## src/rtl/normalize_pipe_p.sv

```systemverilog
// Two-stage normalize pipeline: classified IEEE-754 operand in, unbiased signed
// exponent and explicit-leading-one mantissa out, optionally even-aligned for sqrt.
module normalize_pipe_p #(
  parameter int EXP_W      = 5,
  parameter int MANT_W     = 10,
  parameter int BIAS       = 2**(EXP_W-1)-1,
  parameter int SQRT_ALIGN = 1
) (
  input  logic              clk,
  input  logic              rst,
  input  logic              enable,
  input  logic              s_valid,
  output logic              s_ready,
  input  logic              sign_in,
  input  logic [EXP_W-1:0]  exp_in,
  input  logic [MANT_W-1:0] mant_in,
  input  logic              is_normal_in,
  input  logic              is_subnormal_in,
  input  logic              is_nan_in,
  input  logic              is_pinf_in,
  input  logic              is_ninf_in,
  output logic              n_valid,
  input  logic              n_ready,
  output logic              is_num,
  output logic              is_zero,
  output logic              is_nan,
  output logic              is_pinf,
  output logic              is_ninf,
  output logic              sign_out,
  output logic [EXP_W+1:0]  exp_out,
  output logic [MANT_W+1:0] mant_out
);

  localparam int EW = EXP_W + 2;
  localparam int MW = MANT_W + 2;
  localparam int CW = $clog2(MANT_W + 1);
  localparam logic [EW-1:0] BIAS_E = EW'(BIAS);

  function automatic logic [CW-1:0] count_lz(input logic [MANT_W-1:0] m);
    logic [CW-1:0] n;
    logic          found;
    n     = '0;
    found = 1'b0;
    for (int i = MANT_W - 1; i >= 0; i--) begin
      if (!found) begin
        if (m[i]) found = 1'b1;
        else      n = n + CW'(1);
      end
    end
    return n;
  endfunction

  logic              adv;
  logic              a_valid, a_sign, a_zero;
  logic              a_normal, a_nan, a_pinf, a_ninf;
  logic [EXP_W-1:0]  a_exp;
  logic [MANT_W-1:0] a_mant;
  logic [CW-1:0]     a_clz;

  assign adv     = enable & (~n_valid | n_ready);
  assign s_ready = adv;

  // Stage A: capture operand, detect zero, count leading zeros for subnormals
  always_ff @(posedge clk) begin
    if (rst) begin
      a_valid  <= 1'b0;
      a_sign   <= 1'b0;
      a_zero   <= 1'b0;
      a_normal <= 1'b0;
      a_nan    <= 1'b0;
      a_pinf   <= 1'b0;
      a_ninf   <= 1'b0;
      a_exp    <= '0;
      a_mant   <= '0;
      a_clz    <= '0;
    end else if (!enable) begin
      a_valid <= 1'b0;
    end else if (adv) begin
      a_valid  <= s_valid;
      a_sign   <= sign_in;
      a_zero   <= (exp_in == '0) && (mant_in == '0);
      a_normal <= is_normal_in;
      a_nan    <= is_nan_in;
      a_pinf   <= is_pinf_in;
      a_ninf   <= is_ninf_in;
      a_exp    <= exp_in;
      a_mant   <= mant_in;
      a_clz    <= (is_subnormal_in | ~is_normal_in) ? count_lz(mant_in) : '0;
    end
  end

  logic              b_num, b_zero, b_nan, b_pinf, b_ninf;
  logic [EW-1:0]     b_exp;
  logic [MW-1:0]     b_mant;
  logic [MANT_W:0]   sub_sh;

  always_comb begin
    b_num  = 1'b0;
    b_zero = 1'b0;
    b_nan  = 1'b0;
    b_pinf = 1'b0;
    b_ninf = 1'b0;
    b_exp  = '0;
    b_mant = '0;
    sub_sh = '0;
    if (a_nan | a_pinf | a_ninf) begin
      b_nan  = a_nan;
      b_pinf = ~a_nan & a_pinf;
      b_ninf = ~a_nan & ~a_pinf & a_ninf;
      b_exp  = EW'(a_exp);
      b_mant = MW'(a_mant);
    end else if (a_zero) begin
      b_num  = 1'b1;
      b_zero = 1'b1;
    end else if (a_normal) begin
      b_num  = 1'b1;
      b_exp  = EW'(a_exp) - BIAS_E;
      b_mant = {2'b01, a_mant};
    end else begin
      // shift past the leading one so it lands on bit MANT_W
      b_num  = 1'b1;
      b_exp  = '0 - BIAS_E - EW'(a_clz);
      sub_sh = ({1'b0, a_mant} << a_clz) << 1;
      b_mant = {1'b0, sub_sh};
    end
    if ((SQRT_ALIGN != 0) && b_num && !b_zero && b_exp[0]) begin
      b_mant = b_mant << 1;
      b_exp  = b_exp - EW'(1);
    end
  end

  // Stage B: registered outputs, frozen while downstream stalls
  always_ff @(posedge clk) begin
    if (rst) begin
      n_valid  <= 1'b0;
      is_num   <= 1'b0;
      is_zero  <= 1'b0;
      is_nan   <= 1'b0;
      is_pinf  <= 1'b0;
      is_ninf  <= 1'b0;
      sign_out <= 1'b0;
      exp_out  <= '0;
      mant_out <= '0;
    end else if (!enable) begin
      n_valid <= 1'b0;
    end else if (adv) begin
      n_valid  <= a_valid;
      is_num   <= b_num;
      is_zero  <= b_zero;
      is_nan   <= b_nan;
      is_pinf  <= b_pinf;
      is_ninf  <= b_ninf;
      sign_out <= a_sign;
      exp_out  <= b_exp;
      mant_out <= b_mant;
    end
  end

endmodule

```

## config.mk

```make
export PLATFORM = ihp-sg13g2
export DESIGN_NAME = normalize_pipe_p
export DESIGN_NICKNAME = d
export VERILOG_FILES = /design/src/rtl/normalize_pipe_p.sv
export SDC_FILE = /design/constraint.sdc
export NUM_CORES = 1
export LEC_CHECK = 0
export CAP_MARGIN = 15
export CORE_MARGIN = 25
export CORE_UTILIZATION = 30
export CTS_CLUSTER_DIAMETER = 200
export DETAILED_ROUTE_END_ITERATION = 10
export DONT_BUFFER_PORTS = 1
export SLEW_MARGIN = 20
export SYNTH_ARGS = -nofsm -noshare
export SYNTH_HDL_FRONTEND = slang
export SYNTH_SLANG_ARGS = --single-unit
```

## constraint.sdc

```tcl
create_clock -name clk -period 1.75 [get_ports clk]
set_input_delay 0.525 -clock clk [delete_from_list [all_inputs] [get_ports clk]]
set_output_delay 0.525 -clock clk [all_outputs]
set_load 0.05 [all_outputs]
```

==> results list, run 1 <==
- Run status: finished, final reports clean
- Static timing analysis puts the maximum clock frequency at between 700 and 800 MHz.
- In the final layout, the share of cells above drive strength 1 is 3.70%.
- Per report_power, the sequential group accounts for 70.3% of the total.
- Setup violations remaining at the end of the flow were counted as 0.
* Nets@finish: 482
- Overall Global Routing Usage: 4.84%
* Maximum clock skew at final layout: 0.0115 ns
- Library cells used by synthesis: 31
* Total Die Area: 35,400 µm²
* Total number of vias: 2,915
- The floorplan has 36 rows.
* Final non-filler cell total: 459
- The share of total power dissipated in combinational logic is 10.4%.
- Number of endpoints with negative hold slack in the final report: 0
- Category of cells accounting for the largest share of critical-path delay: buffers and inverters
- In this run the power spent charging and discharging nets is about 510 µW.
- Layout area overhead: 10.2%
- The routed design has 12,700 µm of wire.
* Count of cells along the worst register-to-register path: 6
* Number of levels the H-tree was split into: 3
* Worst hold endpoint: n_valid
* RR Endpoint: mant_out[3]
* Hold path cells: 2
* Maximum fanout along the worst path: 8
* Number of setup buffers added after CTS: 0
* Cell with the most instances after synthesis: sg13g2_nand2_1
- The internal portion of the total power is 1.93 mW.
- Worst hold start: a_valid
* Power per cell area: 387 nW/µm²
- Buffering stage count on the worst path with inverters included: 2
- Clock-pin slew was measured on the worst setup and hold paths at 0.05 ns.
- In this run, post-CTS hold repair placed 0 buffers.
- Number of antenna violations at the first check in global routing: 0
- In the synthesized netlist the dominant register cell turns out to be sg13g2_dfrbpq_1.
* Die Span X: 188 µm
* Hold/Removal Path Class: flop to flop
- The clock period could shrink to 1.34 ns.
- Number of buffer cells added on primary ports: 0
- Each instance of the synthesized netlist takes up on average about 15 µm².
- Syn. warnings: 1
- Drt first pass iters: 4
* Final GP Congestion: 0.496
- Sink Count: 51
- #FFs+latches synth: 51
- Final worst path period share: 76.8%
* Antenna cell count: 0
- Measured against its own limit, the worst slew margin works out to 82.1%.
- Detailed placement HPWL: 10,200 µm
- Tap cells: 0
- Grt total ovfl: 0
- Sequential cell area fraction in the yosys report: around 44%
- At the worst endpoint, the arrival time is 0.82 ns.
- The completed layout was analyzed and its total power is approximately 2.4 mW.
* Most area-consuming cells after synthesis: sg13g2_dfrbpq_1 44%, sg13g2_nand2_1 9.1%, sg13g2_a21oi_1 7.9%, sg13g2_a22oi_1 5.1%, sg13g2_mux4_1 4.0%
- Worst Tran Pin Value: 0.450 ns
* Endpoint type of the worst setup path: primary output
- First-pass GRT wire length: 19,600 µm
- Deepest clock path buffer count: 2
* Post-Syn Instances: 384
- Net switching share of the total power: a little over a fifth
* Starting Density: 30.6%
- The worst setup path is of the input port to primary output kind.
- Detailed-route vias per instance: 6.35
- Post-CTS repair changed the size of 0 cells.
- Area of the core: 18,700 µm²
- Number of max-fanout violations in the final report: 0
* First-iteration detailed-routing DRC count: 167
- Setup repair after global routing missed its margin: false
* Crit-path cells: nand2b_1, nand2_1, inv_1, buf_8
- Vertical die dimension: 188 µm
* ANT nets after route: 0
* Final Max Slew Viols: 0
- Clock tree synthesis inserted a total of 9 buffers.
* Reported max-cap violation count: 0
- The setup check on the worst reg-to-reg path leaves a slack of 0.41 ns.
* Clk root buf: sg13g2_buf_4
* Cells after DPL: about 450
- Clock latency on the worst-skew pair, taken at its later pin, is 0.25 ns.
* Maximum number of pins on one net before global-route repair: 45
- On the worst path, the slowest cell contributes a delay of 0.11 ns.
- Ranking of synthesized cells by instance count: 72 x sg13g2_nand2_1, 51 x sg13g2_dfrbpq_1, 50 x sg13g2_a21oi_1
- Via count of the first global-routing pass: 2,889
- After routing, the total negative slack on setup checks comes to 0 ns.
* Static Leakage: 791 nW
* Critical Path RT: 1.22 ns
- The synthesized design spends more area on one cell type than any other, namely sg13g2_dfrbpq_1.
- I/O pin total: between 50 and 60
- The startpoint identified for the worst register-to-register timing path is a_pinf.
- Remaining design rule violation count: 0
- Max rail drop VDD: between 4000 and 5000 µV
- Clock network fraction of total power: between 10% and 20%
- Drt wl/cell: 27.7 µm
- Slowest cell on crit path: sg13g2_buf_8
- Clock tree from TritonCTS: built
* Area share of the largest cell type after synthesis: around 44%
- The synthesized netlist occupies a cell area of 5740 µm².
* Launching element type of the critical path: input port
-- flip-flops by register name, indices dropped and copies added, names as in the netlist, 4 cells and up --
signal / cells
a_clz: 4
a_exp: 5
a_mant: 10
exp_out: 6
mant_out: 12
-- worst max path at each step --
stage / start / endpoint / slack [ns] / depth (start not counted)
2_1_floorplan: n_ready / s_ready / 0.04 / 5
3_3_place_gp: n_ready / mant_out[4] / 0.25 / 7
3_5_place_dp: n_ready / mant_out[3] / 0.20 / 7
4_1_cts: n_ready / s_ready / 0.39 / 4
5_1_grt: a_pinf / mant_out[4] / 0.25 / 6
6_report: n_ready / s_ready / 0.41 / 4
-- layer usage --
layer / vias to the layer above / wire length, µm / global-route usage [%]
Metal4: 2 / 453 / 0
Metal2: 1343 / 6170 / 11.4
Metal1: 1495 / - / -
Metal3: 75 / 6100 / 8.27
Metal5: - / 15 / 0
-- tightest hold or removal path: stages, from the launching register on --
cell and delay [ns]:
sg13g2_dfrbpq_1 0.18, sg13g2_inv_1 0.04, sg13g2_a21oi_1 0.06
-- through the flow --
stage	area [µm²]	hold slack (ns)	util, %	worst slack [ns]
detailed placement	6160	0.283	32.9	0.203
floorplan	6100	0.271	-	0.0449
global route	6320	0.314	33.7	0.252
global placement	6160	0.277	32.9	0.246
finish	6320	0.299	33.7	0.407
CTS	6320	0.306	33.7	0.394
-- power by group through the flow --
stage / registers [mW] / clock network, mW / logic [mW]
floorplan: 1.72 / 0 / 0.207
global placement: 1.74 / 0 / 0.246
detailed placement: 1.75 / 0 / 0.250
CTS: 1.72 / 0.497 / 0.251
global route: 1.73 / 0.542 / 0.284
finish: 1.72 / 0.472 / 0.254
-- logic make-up (layout without fill, tap and decap cells) --
kind of cell | Yosys count | count (layout) | synth area share [%]
buffers and inverters | 47 | 72 | 6.39
flip-flops | 51 | 51 | 43.6
XOR/XNOR | 5 | 5 | 1.27
AO/OA/AOI/OAI | 103 | 103 | 18.0
other | 1 | 51 | 0.127
multiplexers | 15 | 15 | 6.83
AND/OR/NAND/NOR | 162 | 162 | 23.9
-- cells in the final DEF (no fill, tap or decap), drive strengths merged --
cell | synthesis | final
tiehi | 1 | 51
nand4 | 6 | 6
nand3b | 1 | 1
and2 | 3 | 3
nor2 | 22 | 22
mux2 | 9 | 9
o21ai | 16 | 16
a21o | 4 | 4
and3 | 1 | 1
nor2b | 10 | 10
or4 | 3 | 3
mux4 | 6 | 6
dfrbpq | 51 | 51
nor4 | 5 | 5
xor2 | 2 | 2
a221oi | 6 | 6
nand3 | 18 | 18
or2 | 2 | 2
nor3 | 7 | 7
xnor2 | 3 | 3
inv | 17 | 22
nand2 | 72 | 72
or3 | 3 | 3
buf | 30 | 50
a22oi | 27 | 27
a21oi | 50 | 50
nand2b | 9 | 9
-- layout make-up --
type,count,area (µm²)
multi-input cells,285,2860
clock buffers,9,131
repair buffers,41,337
inverters,17,92.5
flip-flops and latches,51,2500
clock inverters,5,27.2
tie cells,51,370
fillers,1252,12400
Power figures use the tool's default switching activity.
==> run 2, diff against run 1 <==
==> constraint.sdc (replaced) <==
create_clock -name clk -period 1.3 [get_ports clk]
set_input_delay 0.39 -clock clk [delete_from_list [all_inputs] [get_ports clk]]
set_output_delay 0.39 -clock clk [all_outputs]
set_load 0.05 [all_outputs]
==> run 2 against run 1 <==
Effect of this change: routed wire length shrank 1.4%; via count shrank 0.99%; first-iteration DRC count shrank 17%; cell count grew 1.7%; total power grew 36%; largest cell class unchanged; global-route usage shrank 0.10 points; flip-flop and latch count is the same; clock skew shrank 0.0020 ns; highest routed layer is now Metal4.
==> results list, run 2 (synthesis gave the netlist of run 1 again) <==
- Static Leakage: 782 nW (-1.2%)
- Worst Tran Pin Value: 0.275 ns (-0.175 ns)
- Launching element of the worst setup path: a_nan
* Maximum clock skew at final layout: 0.00960 ns (-0.00195 ns)
- Starting Density: 30.6% (unchanged)
* Worst relative slew slack: 89.0% (+7.0 points)
* Count of cells along the worst register-to-register path: 8 (+2)
- Leading cell type in the layout, fill and taps excluded: sg13g2_nand2_1
- Most used cells in the layout excluding fill and tap cells: 72 x sg13g2_nand2_1, 51 x sg13g2_tiehi, 50 x sg13g2_a21oi_1
- The die area was 35,400 µm² (unchanged).
- The total clock buffers created by CTS was 9 (unchanged).
* Nets@finish: 490 (+1.7%)
* Register with the most flip-flops: mant_out
* Drt wl/cell: 26.9 µm (-3.0%)
- The final-report setup violation count was 0 (unchanged).
* Clk root buf: sg13g2_buf_4
* Vertical die dimension: 188 µm (unchanged)
- Maximum clock rate: 834 MHz
- The area after detailed placement came to 6330 µm² (+2.8%).
- Metal3 wire length: 5990 µm (-1.7%)
- The maximum number of pins on one net before global-route repair is 45 (unchanged).
* Wire length on Metal4: 419 µm (-7.5%)
- The setup path with the least slack is of type flop to flop.
- The data arrival time of the worst path came to 1.31 ns (+0.49 ns).
- The number of DRC markers after the initial detailed-route iteration came to 139 (-17%).
- The overall routed net length came to 12,600 µm (-1.4%).
- Number of buffer cells added on primary ports: 0 (unchanged)
- Tap cells: 0 (unchanged)
- The final global-route overflow total is 0 (unchanged).
- The worst setup path is captured at a flop.
* Via count of the first global-routing pass: 2,815 (-2.6%)
- Detailed placement HPWL: 10,100 µm (-1.6%)
* Remaining design rule violation count: 0 (unchanged)
- Number of rows in the core area: 36 (unchanged)
- The count of hold buffers inserted by post-cts repair came to 0 (unchanged).
- Final worst path period share: 92.2%
- Run status: finished, final reports clean
- Register-to-register setup slack: 0.10 ns (-0.31 ns)
* Setup crit end: mant_out[1]
- The area of the core came to 18,700 µm² (unchanged).
- The worst-case vdd ir drop is 4230 µV (-9.0%).
- The detail-routed via count per cell came to 6.18 (-2.7%).
- The worst-path maximum fanout was 8 (unchanged).
* Largest registers in the final layout: mant_out: 12 flops, a_mant: 10 flops, exp_out: 6 flops
* Number of levels the H-tree was split into: 3 (unchanged)
* Total number of vias: 2,886 (-0.99%)
- The number of flip-flops under the largest register name came to 12 (unchanged).
- The final RePlAce weighted congestion is 0.502 (+1.3%).
- Die Span X: 188 µm (unchanged)
- Clock tree from TritonCTS: built
- Number of antenna violations at the first check in global routing: 0 (unchanged)
* Critical register-to-register path startpoint: a_nan
- The worst path setup slack after routing was 0.101 ns (-0.305 ns).
* Number of endpoints with negative hold slack in the final report: 0 (unchanged)
* Wire length on Metal2: 6150 µm (-0.32%)
- Finished Cell Area: 6550 µm² (+3.6%)
- The insertion delay to the later sink of the worst-skew pair is 0.24 ns (about the same).
* Share of cells above drive strength 1: 7.71% (+4.0 points)
- The wire length of the first global-routing pass was 19,300 µm (-1.8%).
- Number of max-fanout violations in the final report: 0 (unchanged)
* ANT nets after route: 0 (unchanged)
- Power per cell area: 507 nW/µm² (+31%)
- The register clock-pin slew on the reported worst setup and hold paths was 0.05 ns (about the same).
* Sink Count: 51 (unchanged)
- Critical Path RT: 1.41 ns (+0.19 ns)
- Filler cell count in the final layout: 1,234 (-1.4%)
- The I/O pin count was 53 (unchanged).
- The post-place setup slack is 0.0199 ns (-0.183 ns).
- Layout area overhead: 14.1%
- RR Endpoint: mant_out[1]
* Minimum period implied by the final worst setup slack: 1.20 ns
* Overall Global Routing Usage: 4.74% (-0.10 points)
- Deepest clock path buffer count: 2 (unchanged)
* Drt first pass iters: 4 (unchanged)
* Antenna cell count: 0 (unchanged)
- The worst setup path is launched from a flop.
- The path class of the tightest hold or removal check is input port to flop.
* Reported max-cap violation count: 0 (unchanged)
- The count of pins over their slew limit is 0 (unchanged).
run 2: metrics by stage:
step	TNS, ns	power (mW)	instances	util [%]	hold slack (ns)
4_1_cts	0	3.33	465	34.6	0.202
3_5_place_dp	0	2.71	451	33.8	0.289
2_1_floorplan	-0.0200	2.60	434	-	0.271
3_3_place_gp	-0.0394	2.70	451	33.8	0.279
6_report	0	3.32	467	34.9	0.203
5_1_grt	-0.0382	3.45	467	34.9	0.177
run 2: how the worst min path moves through the flow:
stage               startpoint        to  depth (start not counted)
floorplan              a_valid   n_valid                          2
CTS                        rst    a_sign                          1
global placement        a_sign  sign_out                          2
global route               rst    a_sign                          1
finish                     rst    a_sign                          1
detailed placement      a_sign    a_sign                          2
run 2: layout make-up:
type | count | area [µm²] | share of cell area (%)
tie cells | 51 | 370 | 5.65
clock buffers | 9 | 131 | 2.00
multi-input cells | 285 | 2890 | 44.1
repair buffers | 49 | 537 | 8.20
flip-flops and latches | 51 | 2500 | 38.2
clock inverters | 5 | 27.2 | 0.416
inverters | 17 | 92.5 | 1.41
run 2: report_power, final:
group          internal, mW  switching (mW)  total (mW)
logic                 0.163           0.215       0.378
registers              2.20           0.109        2.31
clock network         0.267           0.359       0.627
run 2: what timing repair did:
| action | 4_1_cts | 5_1_grt |
|---|---|---|
| hold endpoints to repair | 0 | 0 |
| endpoints found under the setup margin | 0 | 11 |
| gates resized for setup | 0 | 8 |
| setup buffers | 0 | 2 |
run 2: critical path, cell delays in order (launching register included):
cell and delay (ns):
sg13g2_dfrbpq_2 0.22, sg13g2_nor4_2 0.18, sg13g2_buf_2 0.12, sg13g2_nand3_1 0.07, sg13g2_buf_4 0.10, sg13g2_nor2_2 0.06, sg13g2_buf_2 0.13, sg13g2_a22oi_1 0.09
sg13g2_a21oi_1 0.10
run 2: layer usage:
| layer | share of wire (%) | GRT usage [%] |
|---|---|---|
| Metal5 | 0 | 0 |
| Metal4 | 3.3 | 0 |
| Metal3 | 48 | 7.99 |
| Metal2 | 49 | 11.3 |
